<file path="src/rtl/tw_pkg.sv">
// Shared types and helpers for the multi-lane twiddle sequencer.
// TW_LANE_GEN_MONT_EN selects R_W as the identity word instead of 1.
package tw_pkg;

  typedef enum logic [1:0] {
    IDLE,
    RUN,
    DRAIN
  } tw_state_e;

  // Twiddle table source: successive powers of a root of unity mod 7681
  localparam logic [63:0] TW_ROM_Q    = 64'd7681;
  localparam logic [63:0] TW_ROM_ROOT = 64'd3383;

  function automatic int tw_beats(input int logn, input int lanes);
    return (1 << (logn - 1)) / lanes;
  endfunction

  function automatic logic [63:0] tw_id(input logic [63:0] r_w);
`ifdef TW_LANE_GEN_MONT_EN
    return r_w;
`else
    return 64'd1 | (r_w & 64'd0);
`endif
  endfunction

  function automatic int tw_lane_lsb(input int l, input int logq);
    return l * logq;
  endfunction

  function automatic logic [63:0] tw_modpow(
    input logic [63:0] b,
    input logic [63:0] e,
    input logic [63:0] m
  );
    logic [63:0] r;
    logic [63:0] x;
    r = 64'd1;
    x = b % m;
    for (int i = 0; i < 64; i++) begin
      if (e[i]) r = (r * x) % m;
      x = (x * x) % m;
    end
    return r;
  endfunction

  // Later stages use a finer stride through the same root sequence
  function automatic logic [63:0] tw_rom_word(
    input int stage,
    input int logn,
    input int addr
  );
    int sh;
    sh = (stage >= logn - 1) ? 0 : (logn - 1 - stage);
    return tw_modpow(TW_ROM_ROOT, 64'(addr) << sh, TW_ROM_Q);
  endfunction

endpackage

</file>
<file path="src/rtl/tw_rom_bank.sv">
// Banked twiddle ROM: one bank per lane, clock-enabled read pipeline.
// Bank l holds the words whose address is congruent to l modulo LANES.
import tw_pkg::*;

module tw_rom_bank #(
  parameter int LOGQ       = 32,
  parameter int LOGN       = 12,
  parameter int LANES      = 2,
  parameter int STAGE      = 1,
  parameter int DELAY_BROM = 2,
  parameter int BEATS      = tw_beats(LOGN, LANES),
  parameter int AW         = (BEATS > 1) ? $clog2(BEATS) : 1
) (
  input  logic                  clk,
  input  logic                  rst_n,
  input  logic                  ce_i,
  input  logic [AW-1:0]         addr_i,
  output logic [LANES*LOGQ-1:0] rdata_o
);

  logic [LANES*LOGQ-1:0] rd;
  logic [LANES*LOGQ-1:0] pipe_q [DELAY_BROM];

  for (genvar l = 0; l < LANES; l++) begin : g_bank
    logic [LOGQ-1:0] mem [BEATS];
    for (genvar b = 0; b < BEATS; b++) begin : g_word
      assign mem[b] = LOGQ'(tw_rom_word(STAGE, LOGN, b * LANES + l));
    end
    assign rd[l*LOGQ +: LOGQ] = mem[addr_i];
  end

  always_ff @(posedge clk or negedge rst_n) begin
    if (!rst_n) begin
      for (int k = 0; k < DELAY_BROM; k++) pipe_q[k] <= '0;
    end else if (ce_i) begin
      pipe_q[0] <= rd;
      for (int k = 1; k < DELAY_BROM; k++) pipe_q[k] <= pipe_q[k-1];
    end
  end

  assign rdata_o = pipe_q[DELAY_BROM-1];

endmodule

</file>
<file path="src/rtl/tw_lane_gen.sv">
// Multi-lane twiddle sequencer for one NTT/INTT butterfly stage.
// TW_LANE_GEN_MONT_EN: identity word is R_W (Montgomery one), else 1.
import tw_pkg::*;

module tw_lane_gen #(
  parameter int              LOGQ       = 32,
  parameter int              LOGN       = 12,
  parameter int              LANES      = 2,
  parameter int              STAGE      = 0,
  parameter int              DELAY_BROM = 2,
  parameter logic [LOGQ-1:0] R_W        = '0
) (
  input  logic                  clk,
  input  logic                  rst_n,
  input  logic                  start,
  input  logic                  intt,
  input  logic [LOGQ-1:0]       q,
  output logic [LANES*LOGQ-1:0] tw_data,
  output logic                  tw_valid,
  input  logic                  tw_ready,
  output logic                  tw_last,
  output logic                  busy,
  output logic                  done
);

  localparam int BEATS = tw_beats(LOGN, LANES);
  localparam int CW    = (BEATS > 1) ? $clog2(BEATS) : 1;
  localparam int PL    = DELAY_BROM + 1;
  localparam logic [LOGQ-1:0] ID = LOGQ'(tw_id(64'(R_W)));

  tw_state_e             state_q, state_d;
  logic [CW-1:0]         cnt_q, cnt_d;
  logic                  intt_q, intt_d;
  logic [LOGQ-1:0]       q_q, q_d;
  logic [PL-1:0]         vld_q, lst_q;
  logic [LANES*LOGQ-1:0] word;
  logic [LANES*LOGQ-1:0] data_q, data_d;
  logic                  valid_q, last_q;
  logic                  done_q, done_d;
  logic                  adv, issue, at_end, hs_last;

  assign adv     = ~valid_q | tw_ready;
  assign issue   = (state_q == RUN) & adv;
  assign at_end  = (cnt_q == CW'(BEATS - 1));
  assign hs_last = valid_q & tw_ready & last_q;

  always_comb begin
    state_d = state_q;
    cnt_d   = cnt_q;
    intt_d  = intt_q;
    q_d     = q_q;
    done_d  = 1'b0;
    unique case (state_q)
      IDLE: begin
        if (start) begin
          state_d = RUN;
          cnt_d   = '0;
          intt_d  = intt;
          q_d     = q;
        end
      end
      RUN: begin
        if (issue) begin
          cnt_d = cnt_q + CW'(1);
          if (at_end) state_d = DRAIN;
        end
      end
      DRAIN: begin
        if (hs_last) begin
          done_d  = 1'b1;
          state_d = IDLE;
        end
      end
      default: state_d = IDLE;
    endcase
  end

  if (STAGE == 0) begin : g_id
    assign word = {LANES{ID}};
  end else begin : g_rom
    logic [CW-1:0] addr_q;

    always_ff @(posedge clk or negedge rst_n) begin
      if (!rst_n) addr_q <= '0;
      else if (issue) addr_q <= cnt_q;
    end

    tw_rom_bank #(
      .LOGQ       (LOGQ),
      .LOGN       (LOGN),
      .LANES      (LANES),
      .STAGE      (STAGE),
      .DELAY_BROM (DELAY_BROM),
      .BEATS      (BEATS),
      .AW         (CW)
    ) u_rom (
      .clk     (clk),
      .rst_n   (rst_n),
      .ce_i    (adv),
      .addr_i  (addr_q),
      .rdata_o (word)
    );
  end

  // Identity words are their own inverse; everything else becomes q - w
  always_comb begin
    data_d = '0;
    for (int l = 0; l < LANES; l++) begin
      if (intt_q && word[tw_lane_lsb(l, LOGQ) +: LOGQ] != ID)
        data_d[tw_lane_lsb(l, LOGQ) +: LOGQ] =
          q_q - word[tw_lane_lsb(l, LOGQ) +: LOGQ];
      else
        data_d[tw_lane_lsb(l, LOGQ) +: LOGQ] =
          word[tw_lane_lsb(l, LOGQ) +: LOGQ];
    end
  end

  always_ff @(posedge clk or negedge rst_n) begin
    if (!rst_n) begin
      state_q <= IDLE;
      cnt_q   <= '0;
      intt_q  <= 1'b0;
      q_q     <= '0;
      vld_q   <= '0;
      lst_q   <= '0;
      data_q  <= '0;
      valid_q <= 1'b0;
      last_q  <= 1'b0;
      done_q  <= 1'b0;
    end else begin
      state_q <= state_d;
      cnt_q   <= cnt_d;
      intt_q  <= intt_d;
      q_q     <= q_d;
      done_q  <= done_d;
      if (adv) begin
        vld_q   <= {vld_q[PL-2:0], issue};
        lst_q   <= {lst_q[PL-2:0], issue & at_end};
        valid_q <= vld_q[PL-1];
        last_q  <= lst_q[PL-1];
        data_q  <= data_d;
      end
    end
  end

  assign tw_data  = data_q;
  assign tw_valid = valid_q;
  assign tw_last  = last_q;
  assign busy     = (state_q != IDLE);
  assign done     = done_q;

endmodule

</file>
<file path="config.mk">
export PLATFORM = ihp-sg13g2
export DESIGN_NAME = tw_lane_gen
export DESIGN_NICKNAME = d
export VERILOG_FILES = /design/src/rtl/tw_pkg.sv /design/src/rtl/tw_rom_bank.sv /design/src/rtl/tw_lane_gen.sv
export SDC_FILE = /design/constraint.sdc
export NUM_CORES = 1
export LEC_CHECK = 0
export ABC_AREA = 1
export BUFFER_PORTS_ARGS = -buffer_cell sg13g2_buf_4
export CORE_MARGIN = 22
export CORE_UTILIZATION = 25
export CTS_BUF_LIST = sg13g2_buf_4
export DETAILED_ROUTE_END_ITERATION = 16
export GPL_TIMING_DRIVEN = 0
export PLACE_DENSITY = 0.62
export SYNTH_ARGS = -nofsm -noshare
export SYNTH_HDL_FRONTEND = slang
export SYNTH_HIERARCHICAL = 1
export SYNTH_SLANG_ARGS = --single-unit
export TNS_END_PERCENT = 50
</file>
<file path="constraint.sdc">
create_clock -name clk -period 2.4 [get_ports clk]
set_input_delay 0.12 -clock clk [delete_from_list [all_inputs] [get_ports clk]]
set_output_delay 0.12 -clock clk [all_outputs]
set_load 0.005 [all_outputs]
</file>
==> summary.md, run 1 <==
| Metric | Value |
|---|---|
| Run status | finished, final reports clean |
| Maximum vdd drop | 1.981 mV |
| Hold path depth | 4 |
| Worst-skew pair later-pin latency | 190 ps |
| Antenna violations before repair | 0 |
| Gr usage total | 3.289% |
| Placed cell area | 0.002863 mm2 |
| Sequential area share after synthesis | 47.83% |
| Gp weighted congestion | 0.5650 |
| Global route overflow | 0 |
| Mapped Area | 0.002253 mm2 |
| Pwr dens | 352.4 mW/mm2 |
| Post-route minimum period | 1118 ps |
| Critical Path RT | 2460 ps |
| FP Rows | 24 |
| Min-delay worst type | in -> reg |
| Top-count cell post-synth | buf_1 |
| Post-CTS sizing | 0 |
| Hold endpoint | done |
| Final setup violation count | 0 |
| Max-Slew Margin vs Limit | 90.65% |
| Metal2 wire length | 2.329 mm |
| Initial DRC count | 19 |
| DRT Pass-1 Iters | 4 |
| Fraction of layout cells with a size suffix above 1 | 11.11% |
| Reg-to-reg endpoint | lst_q[0] |
| Clock Skews | 1.450 ps |
| Drt via density | 3.806 |
| Final wirelength | 4.505 mm |
| R2R Path Start | cnt_q[0] |
| Detailed-route wire length per cell | 17.88 um |
| Final #Nets | 289 |
| R2R Setup Slk | 1280 ps |
| Root Driver | buf_4 |
| Ys flop type | dfrbpq_1 |
| Footprint of the multi-input gates | 591.5 um2 |
| Slew Viols, Final | 0 |
| Top post-synthesis cells by count | buf_1 (64), dfrbpq_1 (22), inv_1 (18), a21oi_1 (11), nor2_1 (11) |
| Core area | 0.008578 mm2 |
| Metal4 layer usage reported by global route | 0% |
| Unique masters post-synth | 20 |
| Initial Utilization | 26.27% |
| Metal3 usage | 5.790% |
| Worst slew pin tran | 234.4 ps |
| Fin. Hold Viols | 0 |
| Storage cell area | 0.001078 mm2 |
| Worst Setup Start Kind | flip-flop |
| P&R area growth vs syn | 30.76% |
| Post-Layout Inst Area | 0.002947 mm2 |
| Clock buffer depth | 2 |
| Post-CTS setup buffer count | 0 |
| Synth area leaders | dfrbpq_1 (48%), buf_1 (21%), a21oi_1 (4.4%), inv_1 (4.3%), nor2_1 (3.5%) |
| Area share of the largest cell type after synthesis | 47.83% |
| Vias in the first global route | 1048 |
| CTS Hold Bufs | 0 |
| HPWL after DPL | 3.872 mm |
| Clk sink count | 22 |
| Final Cycle Share | 46.59% |
| Residual DRC | 0 |
| Synth Area per Inst | 13.26 um2 |
| Final setup TNS | 0 ps |
| CTS buffer count | 5 |
| Routed length on Metal3 | 2.152 mm |
| Cells after Synth | 170 |
| Max-fanout violation count | 0 |
| Crit Path Class | reg -> reg |
| H-tree depth | 2 |
| Die footprint | 0.01930 mm2 |
| F_max | 894.3 MHz |
| FILL cells | 572 |
| Synth Register Bits | 22 |
| Die Width | 138.9 um |
| Largest net degree at the start of global routing | 9 |
| Warnings from Yosys | 3 |
| P_leak | 0.3611 uW |
| Worst-path fanout max | 4 |
| Taps Inserted | 0 |
| Clock-pin slew on the worst setup and hold paths | 40 ps |
| Crit. End Element | flip-flop |
| Worst Hold Launch | tw_ready |
| DR vias | 959 |
| Worst EP arrival | 1180 ps |
| First-pass GRT wire length | 6.724 mm |
| Gr busiest metal | Metal2 |
| Reg2Reg Depth | 7 |
| GR Layer Usage Metal2 | 7.551% |
| Final Power | 1038 uW |
| CTS tree | done |
| Port bufs | 9 |
| Die H | 138.9 um |
| Total of max-cap violations | 0 |
| ANT nets after route | 0 |
| IO Count | 105 |
| Number of inserted diodes | 0 |
| RSZ-0062 raised after global routing | false |
| WL Metal4 | 23 um |
| Synth area leader | dfrbpq_1 |
==> final cells by class <==
type | count | share of cell area, %
Timing Repair Buffer | 14 | 5.665
Sequential cell | 22 | 36.58
Buffer | 64 | 15.76
Tie cell | 62 | 15.27
Inverter | 20 | 3.818
Multi-Input combinational cell | 63 | 20.07
Clock buffer | 5 | 2.463
Clock inverter | 2 | 0.3695
==> power by group <==
| part | switching, uW | internal [uW] |
|---|---|---|
| sequential | 32.9 | 601 |
| clock | 81.9 | 79.3 |
| combinational | 148 | 95.7 |
| total | 262 | 776 |
==> flip-flops by register name, summed over array words and instances (netlist names) <==
register and flops:
cnt_q 10, done 1, lst_q 3, state_q 2, tw_data 1, tw_last 1
tw_valid 1, vld_q 3
==> per-stage QoR <==
step / instances / util [%] / hold slack, ps / setup slack (ps)
finish: 252 / 34.35 / 163.2 / 1282
global route: 252 / 34.35 / 176.3 / 1142
CTS: 252 / 34.35 / 156.1 / 1278
detailed placement: 245 / 33.38 / 275.9 / 1293
global placement: 240 / 32.95 / 271.8 / 1327
floorplan: 231 / - / 217.0 / 1429
==> layout by cell type (no fill, tap or decap) <==
cell type  instances
a21oi_1           11
a221oi_1           1
and2_1             2
and3_1             1
buf_1             69
buf_4             14
dfrbpq_1          22
inv_1             20
inv_2              2
mux2_1             1
nand2_1            4
nand2_2            6
nand2b_1           2
nand3_1            5
nand4_1            1
nor2_1            11
nor2_2             5
nor3_1             4
nor3_2             1
o21ai_1            8
tielo             62
==> worst max path at each step <==
stage	from	end	slack, ps	depth (start not counted)
after floorplan	cnt_q[0]	state_q[0]	1430	9
after global placement	cnt_q[0]	lst_q[0]	1330	7
after detailed placement	cnt_q[0]	lst_q[0]	1290	7
after CTS	cnt_q[0]	lst_q[0]	1280	7
after global routing	state_q[0]	cnt_q[9]	1140	8
final	cnt_q[0]	lst_q[0]	1280	7
==> layer usage <==
layer,vias to the layer above,part of all wire (%)
Metal1,588,-
Metal4,0,0.51
Metal2,367,52
Metal5,-,0
Metal3,4,48
==> worst max-delay path, cell delays in order (launching register included) <==
cell      delay, ps
dfrbpq_1        220
nand2_2          80
nor2_2           80
nand3_1         140
nor3_2          150
and2_1          140
nand3_1         110
o21ai_1          60
==> logic make-up (layout without fill, tap and decap cells) <==
family	after synthesis	in the layout	synth area share [%]
compound gates	20	20	8.293
mux	1	1	0.8052
buf+inv	84	105	25.60
flops	22	22	47.83
other cells	1	62	0.3221
simple gates	42	42	17.15
Note: power is estimated with default switching activity, not from simulation.
==> run 2: changes to the inputs <==
Settings changed: PLACE_DENSITY 0.62 to 0.64.
Clock period 2.4 ns to 1 ns, I/O delays scaled along.
==> run 2 against run 1 <==
Compared with the run above: worst hold slack got worse by 72 ps; sequential power increased by 140%; clock power increased by 140%; global-route usage increased by 0.17 points; final cell count increased by 9.1%; worst setup slack got worse by 1300 ps; clock skew increased by 2.5 ps; die area unchanged; largest cell class unchanged.
==> summary.md, run 2 (synthesis results as in run 1) <==
| Metric | Value |
|---|---|
| Run status | finished, final reports clean |
| Worst Hold Launch | tw_ready |
| Worst EP arrival | 1060 ps (-120 ps) |
| Fraction of layout cells with a size suffix above 1 | 15.64% (+4.5 points) |
| Drt via density | 3.745 (-1.6%) |
| Gp weighted congestion | 0.5621 (-0.51%) |
| Final Cycle Share | 98.98% (+52 points) |
| Antenna violations before repair | 0 (unchanged) |
| Crit Path Class | reg -> reg |
| Number of inserted diodes | 0 (unchanged) |
| Final wirelength | 4.950 mm (+9.9%) |
| RSZ-0062 raised after global routing | true |
| Metal2 wire length | 2.604 mm (+12%) |
| Clock Skews | 3.940 ps (+2.491 ps) |
| Pwr dens | 868.0 mW/mm2 (+150%) |
| Initial Utilization | 26.27% (unchanged) |
| Slew Viols, Final | 0 (unchanged) |
| ANT nets after route | 0 (unchanged) |
| Total of max-cap violations | 0 (unchanged) |
| Worst slew pin tran | 238.0 ps (+3.657 ps) |
| Worst slack, placed | -77.85 ps (-1371 ps) |
| Worst Setup Start Kind | flip-flop |
| Min-delay worst type | in -> reg |
| Maximum vdd drop | 7.206 mV (+260%) |
| Post-Layout Cell Count | 275 (+9.1%) |
| Clk sink count | 22 (unchanged) |
| Largest Register | cnt_q |
| Reg-to-reg endpoint | cnt_q[3] |
| WL Metal4 | 68 um (+200%) |
| DR vias | 1030 (+7.4%) |
| Post-route minimum period | 989.8 ps (-128.4 ps) |
| Die footprint | 0.01930 mm2 (unchanged) |
| Final setup margin | 10.17 ps (-1272 ps) |
| Clock-pin slew on the worst setup and hold paths | 40 ps (about the same) |
| Fin. Hold Viols | 0 (unchanged) |
| Die Width | 138.9 um (unchanged) |
| Initial DRC count | 43 (+24) |
| Most frequent cells in the layout | buf_1 (88), tielo (62), inv_1 (18), dfrbpq_1 (18), buf_4 (14) |
| Clock buffer depth | 2 (unchanged) |
| Hold endpoint | lst_q[0] |
| FP Rows | 24 (unchanged) |
| Final setup violation count | 0 (unchanged) |
| F_max | 1010 MHz (+13%) |
| Routed length on Metal3 | 2.276 mm (+5.8%) |
| Final Power | 2740 uW (+160%) |
| H-tree depth | 2 (unchanged) |
| Largest net degree at the start of global routing | 9 (unchanged) |
| Final setup TNS | 0 ps (unchanged) |
| Vias in the first global route | 1060 (+1.1%) |
| First-pass GRT wire length | 7.113 mm (+5.8%) |
| CP startpoint | state_q[0] |
| Max-Slew Margin vs Limit | 90.51% (-0.15 points) |
| IO Count | 105 (unchanged) |
| Detailed-route wire length per cell | 18.00 um (+0.69%) |
| Max-fanout violation count | 0 (unchanged) |
| DRT Pass-1 Iters | 4 (unchanged) |
| Critical Path RT | 1070 ps (-1390 ps) |
| CTS buffer count | 5 (unchanged) |
| Most common cell after layout, fill and taps aside | buf_1 |
| Top Registers | cnt_q (10), lst_q (3), vld_q (3) |
| Gr usage total | 3.456% (+0.17 points) |
| Worst-path fanout max | 5 (+1) |
| Final #Nets | 312 (+8.0%) |
| Root Driver | buf_4 |
| Taps Inserted | 0 (unchanged) |
| P_leak | 0.3492 uW (-3.3%) |
| Crit. End Element | flip-flop |
| Cell Count Post-Placement | 245 (unchanged) |
| R2R Path Start | state_q[0] |
| Largest register FFs | 10 (unchanged) |
| Global route overflow | 0 (unchanged) |
| Die H | 138.9 um (unchanged) |
| HPWL after DPL | 3.879 mm (+0.18%) |
| Reg2Reg Depth | 9 (+2) |
| P&R area growth vs syn | 40.10% |
| CTS tree | done |
| R2R Setup Slk | 10 ps (-1270 ps) |
| Worst-skew pair later-pin latency | 190 ps (about the same) |
| Core area | 0.008578 mm2 (unchanged) |
| Hold path depth | 4 (unchanged) |
| Residual DRC | 0 (unchanged) |
| Port bufs | 9 (unchanged) |
[run 2: worst max path at each step]
stage | depth (start not counted) | end | slack (ps)
after CTS | 7 | lst_q[0] | -2
after global routing | 7 | lst_q[0] | -90
final | 9 | cnt_q[3] | 10
after detailed placement | 7 | lst_q[0] | -80
after floorplan | 9 | state_q[0] | 30
after global placement | 7 | lst_q[0] | -80
[run 2: where the power goes]
| group | total [uW] | switching (uW) | internal, uW |
|---|---|---|---|
| Combinational | 816 | 451 | 366 |
| Sequential | 1540 | 81.3 | 1460 |
| Clock | 386 | 196 | 190 |
[run 2: area by class of cell]
class                   count  area (um2)
repair buffers             37       341.1
plain buffers              64       464.5
fillers                   573        5421
multi-input cells          63       613.3
clock inverters             2       10.89
clock buffers               5       72.58
inverters                  20       119.8
tie cells                  62       450.0
flip-flops and latches     22        1085
[run 2: layer usage]
metal / share of wire (%) / vias up / track usage, %
Metal1: - / 634 / -
Metal2: 53 / 384 / 7.696
Metal3: 46 / 12 / 6.264
Metal4: 1.4 / 0 / 0
Metal5: 0 / - / 0
[run 2: worst max-delay path, stage by stage, from the launching register on]
cell and delay, ps:
dfrbpq_2 230, inv_2 50, nor2_2 90, nand2_2 80
inv_2 50, nor2_2 60, buf_1 80, nor2_2 80
a21oi_1 80, nor2_1 60
[run 2: through the flow]
stage / hold slack, ps / utilization (%) / cell area [um2]
2_1_floorplan: 147.0 / - / 2696
3_3_place_gp: 268.7 / 32.95 / 2827
3_5_place_dp: 274.7 / 33.38 / 2863
4_1_cts: 88.34 / 35.03 / 3005
5_1_grt: 79.65 / 36.80 / 3157
6_report: 91.60 / 36.80 / 3157
[run 2: timing repair]
| item | CTS | global route |
|---|---|---|
| cloned | 0 | 0 |
| setup endpoints to repair | 12 | 13 |
| pin swaps | 3 | 9 |
| gates resized for setup | 5 | 9 |
| hold buffers | 0 | 0 |
| setup buffers | 6 | 17 |
==> run 3: changes to the inputs <==
Settings changed: PLACE_DENSITY 0.64 to default, REMOVE_ABC_BUFFERS from default to 1, SKIP_CTS_REPAIR_TIMING from default to 1.
==> run 3 against run 2 <==
Compared with the run above: the run now ends with negative setup slack unresolved; global-route usage down 0.52 points; non-clock buffer count down 68; cell area down 15%; fmax down 8.5%; largest cell class unchanged; critical path type unchanged; clock power down 3%.
==> summary.md, run 3 (synthesis results as in run 1) <==
| Metric | Value |
|---|---|
| Largest Register | cnt_q |
| Max-Slew Margin vs Limit | 91.03% (+0.52 points) |
| Clk sink count | 22 (unchanged) |
| Slowest cell on crit path | dfrbpq_2 |
| Reg2Reg Depth | 7 (-2) |
| Worst-path fanout max | 4 (-1) |
| Cell mode on critical path | a21oi_1 |
| Clock buffer depth | 2 (unchanged) |
| Die H | 138.9 um (unchanged) |
| ANT nets after route | 0 (unchanged) |
| Final setup violation count | 6 (+6) |
| Fin. Hold Viols | 0 (unchanged) |
| Final #Nets | 244 (-22%) |
| Critical Path RT | 1060 ps (about the same) |
| Antenna violations before repair | 0 (unchanged) |
| Worst slew pin tran | 224.9 ps (-13.13 ps) |
| Run status | finished with violations |
| CP Buf/Inv Count | 0 (-3) |
| Max stage delay on crit path | 200 ps (-30 ps) |
| Final Power | 2639 uW (-3.7%) |
| Crit path cell chain | nand2_2, nor2_2, nand3_1, nor3_2, and2_1, a21oi_1, a21oi_1 |
| Cell Count Post-Placement | 182 (-26%) |
| Pwr dens | 982.2 mW/mm2 (+13%) |
| Die footprint | 0.01930 mm2 (unchanged) |
| Root Driver | buf_4 |
| Final Cycle Share | 108.1% (+9.2 points) |
| Hold path depth | 4 (unchanged) |
| F_max | 924.8 MHz (-8.5%) |
| Vias in the first global route | 881 (-17%) |
| Total of max-cap violations | 0 (unchanged) |
| Clock Skews | 0.3494 ps (-3.591 ps) |
| Crit Path Class | reg -> reg |
| Detailed-route wire length per cell | 20.99 um (+17%) |
| Largest register FFs | 10 (unchanged) |
| Slew Viols, Final | 0 (unchanged) |
| Min-delay worst type | in -> reg |
| H-tree depth | 2 (unchanged) |
| Largest net degree at the start of global routing | 9 (unchanged) |
| Port bufs | 9 (unchanged) |
| Crit. End Element | flip-flop |
| Initial Utilization | 26.27% (unchanged) |
| P_leak | 0.3754 uW (+7.5%) |
| Final setup margin | -81.34 ps (-91.51 ps) |
| Top Registers | cnt_q (10), lst_q (3), vld_q (3) |
| Taps Inserted | 0 (unchanged) |
| HPWL after DPL | 3.586 mm (-7.6%) |
| Layout Utilization | 31.32% (-5.5 points) |
| P&R area growth vs syn | 19.24% |
| Die Width | 138.9 um (unchanged) |
| RSZ-0062 raised after global routing | true |
| Gp weighted congestion | 0.5478 (-2.5%) |
| Clock-pin slew on the worst setup and hold paths | 40 ps (about the same) |
| Most frequent cells in the layout | tielo (62), buf_1 (23), inv_1 (18) |
| Initial DRC count | 29 (-33%) |
| FILL cells | 578 (+0.87%) |
| FP Rows | 24 (unchanged) |
| IO Count | 105 (unchanged) |
| First-pass GRT wire length | 5.990 mm (-16%) |
| Family with the most delay on the worst path | simple AND/OR/NAND/NOR gates |
| Stages on worst setup path | 7 (-2) |
| Failing checks | negative setup slack |
| CTS tree | done |
| DRT Pass-1 Iters | 4 (unchanged) |
| Number of inserted diodes | 0 (unchanged) |
| Most common cell after layout, fill and taps aside | tielo |
| Gr usage total | 2.935% (-0.52 points) |
| Global route overflow | 0 (unchanged) |
| Post-route minimum period | 1081 ps (+91.51 ps) |
| Final wirelength | 4.344 mm (-12%) |
| Worst-skew pair later-pin latency | 190 ps (about the same) |
| Residual DRC | 0 (unchanged) |
| CTS buffer count | 5 (unchanged) |
| Fraction of layout cells with a size suffix above 1 | 19.32% (+3.7 points) |
| Maximum vdd drop | 4.859 mV (-33%) |
| Worst Setup Start Kind | flip-flop |
| Core area | 0.008578 mm2 (unchanged) |
| Max-fanout violation count | 0 (unchanged) |
| Post-Layout Cell Count | 207 (-25%) |
| DR vias | 895 (-13%) |
| Worst EP arrival | 1140 ps (+80 ps) |
| Drt via density | 4.324 (+15%) |
[run 3: final timing paths]
path	startpoint	endpoint	slack, ps
setup / recovery	cnt_q[0]	cnt_q[9]	-80
hold / removal	tw_ready	done	110
setup reg to reg	cnt_q[0]	cnt_q[9]	-80
hold reg to reg	lst_q[1]	lst_q[1]	290
max in group asynchronous	rst_n	lst_q[1]	540
min in group asynchronous	rst_n	state_q[0]	170
[run 3: stage by stage]
stage                     worst slack, ps  cell area (um2)  setup TNS, ps  hold WS [ps]
final                              -81.34             2687         -277.2         107.3
after detailed placement           -237.6             2406          -1749         274.8
after CTS                          -254.6             2489          -1969         104.9
after global placement             -225.6             2362          -1598         270.2
after floorplan                    -31.92             2232         -32.63         147.0
after global routing               -185.0             2687          -1068         93.66
[run 3: power breakdown]
group | internal (uW) | switching (uW) | total (uW)
Sequential | 1460 | 83.9 | 1540
Clock | 190 | 184 | 375
Combinational | 311 | 409 | 720
Total | 1960 | 678 | 2640
[run 3: metal layers]
metal | track usage (%) | vias to the layer above | wire length (um) | share of wire (%)
Metal3 | 5.189 | 16 | 2077 | 48
Metal1 | - | 498 | - | -
Metal2 | 6.707 | 381 | 2212 | 51
Metal4 | 0 | 0 | 54 | 1.2
Metal5 | 0 | - | 0 | 0
[run 3: area by class of cell]
type	count	area (um2)	share of cell area (%)
flip-flops and latches	22	1087	40.45
tie cells	62	450.0	16.75
clock inverters	2	10.89	0.4051
multi-input cells	63	611.4	22.75
clock buffers	5	72.58	2.701
inverters	20	134.3	4.997
repair buffers	33	321.1	11.95
[run 3: worst reg2reg max path, stage by stage, from the launching register on]
cell      delay, ps
dfrbpq_2        200
nand2_2          60
nor2_2           80
nand3_1         150
nor3_2          170
and2_1          130
a21oi_1          70
a21oi_1          90
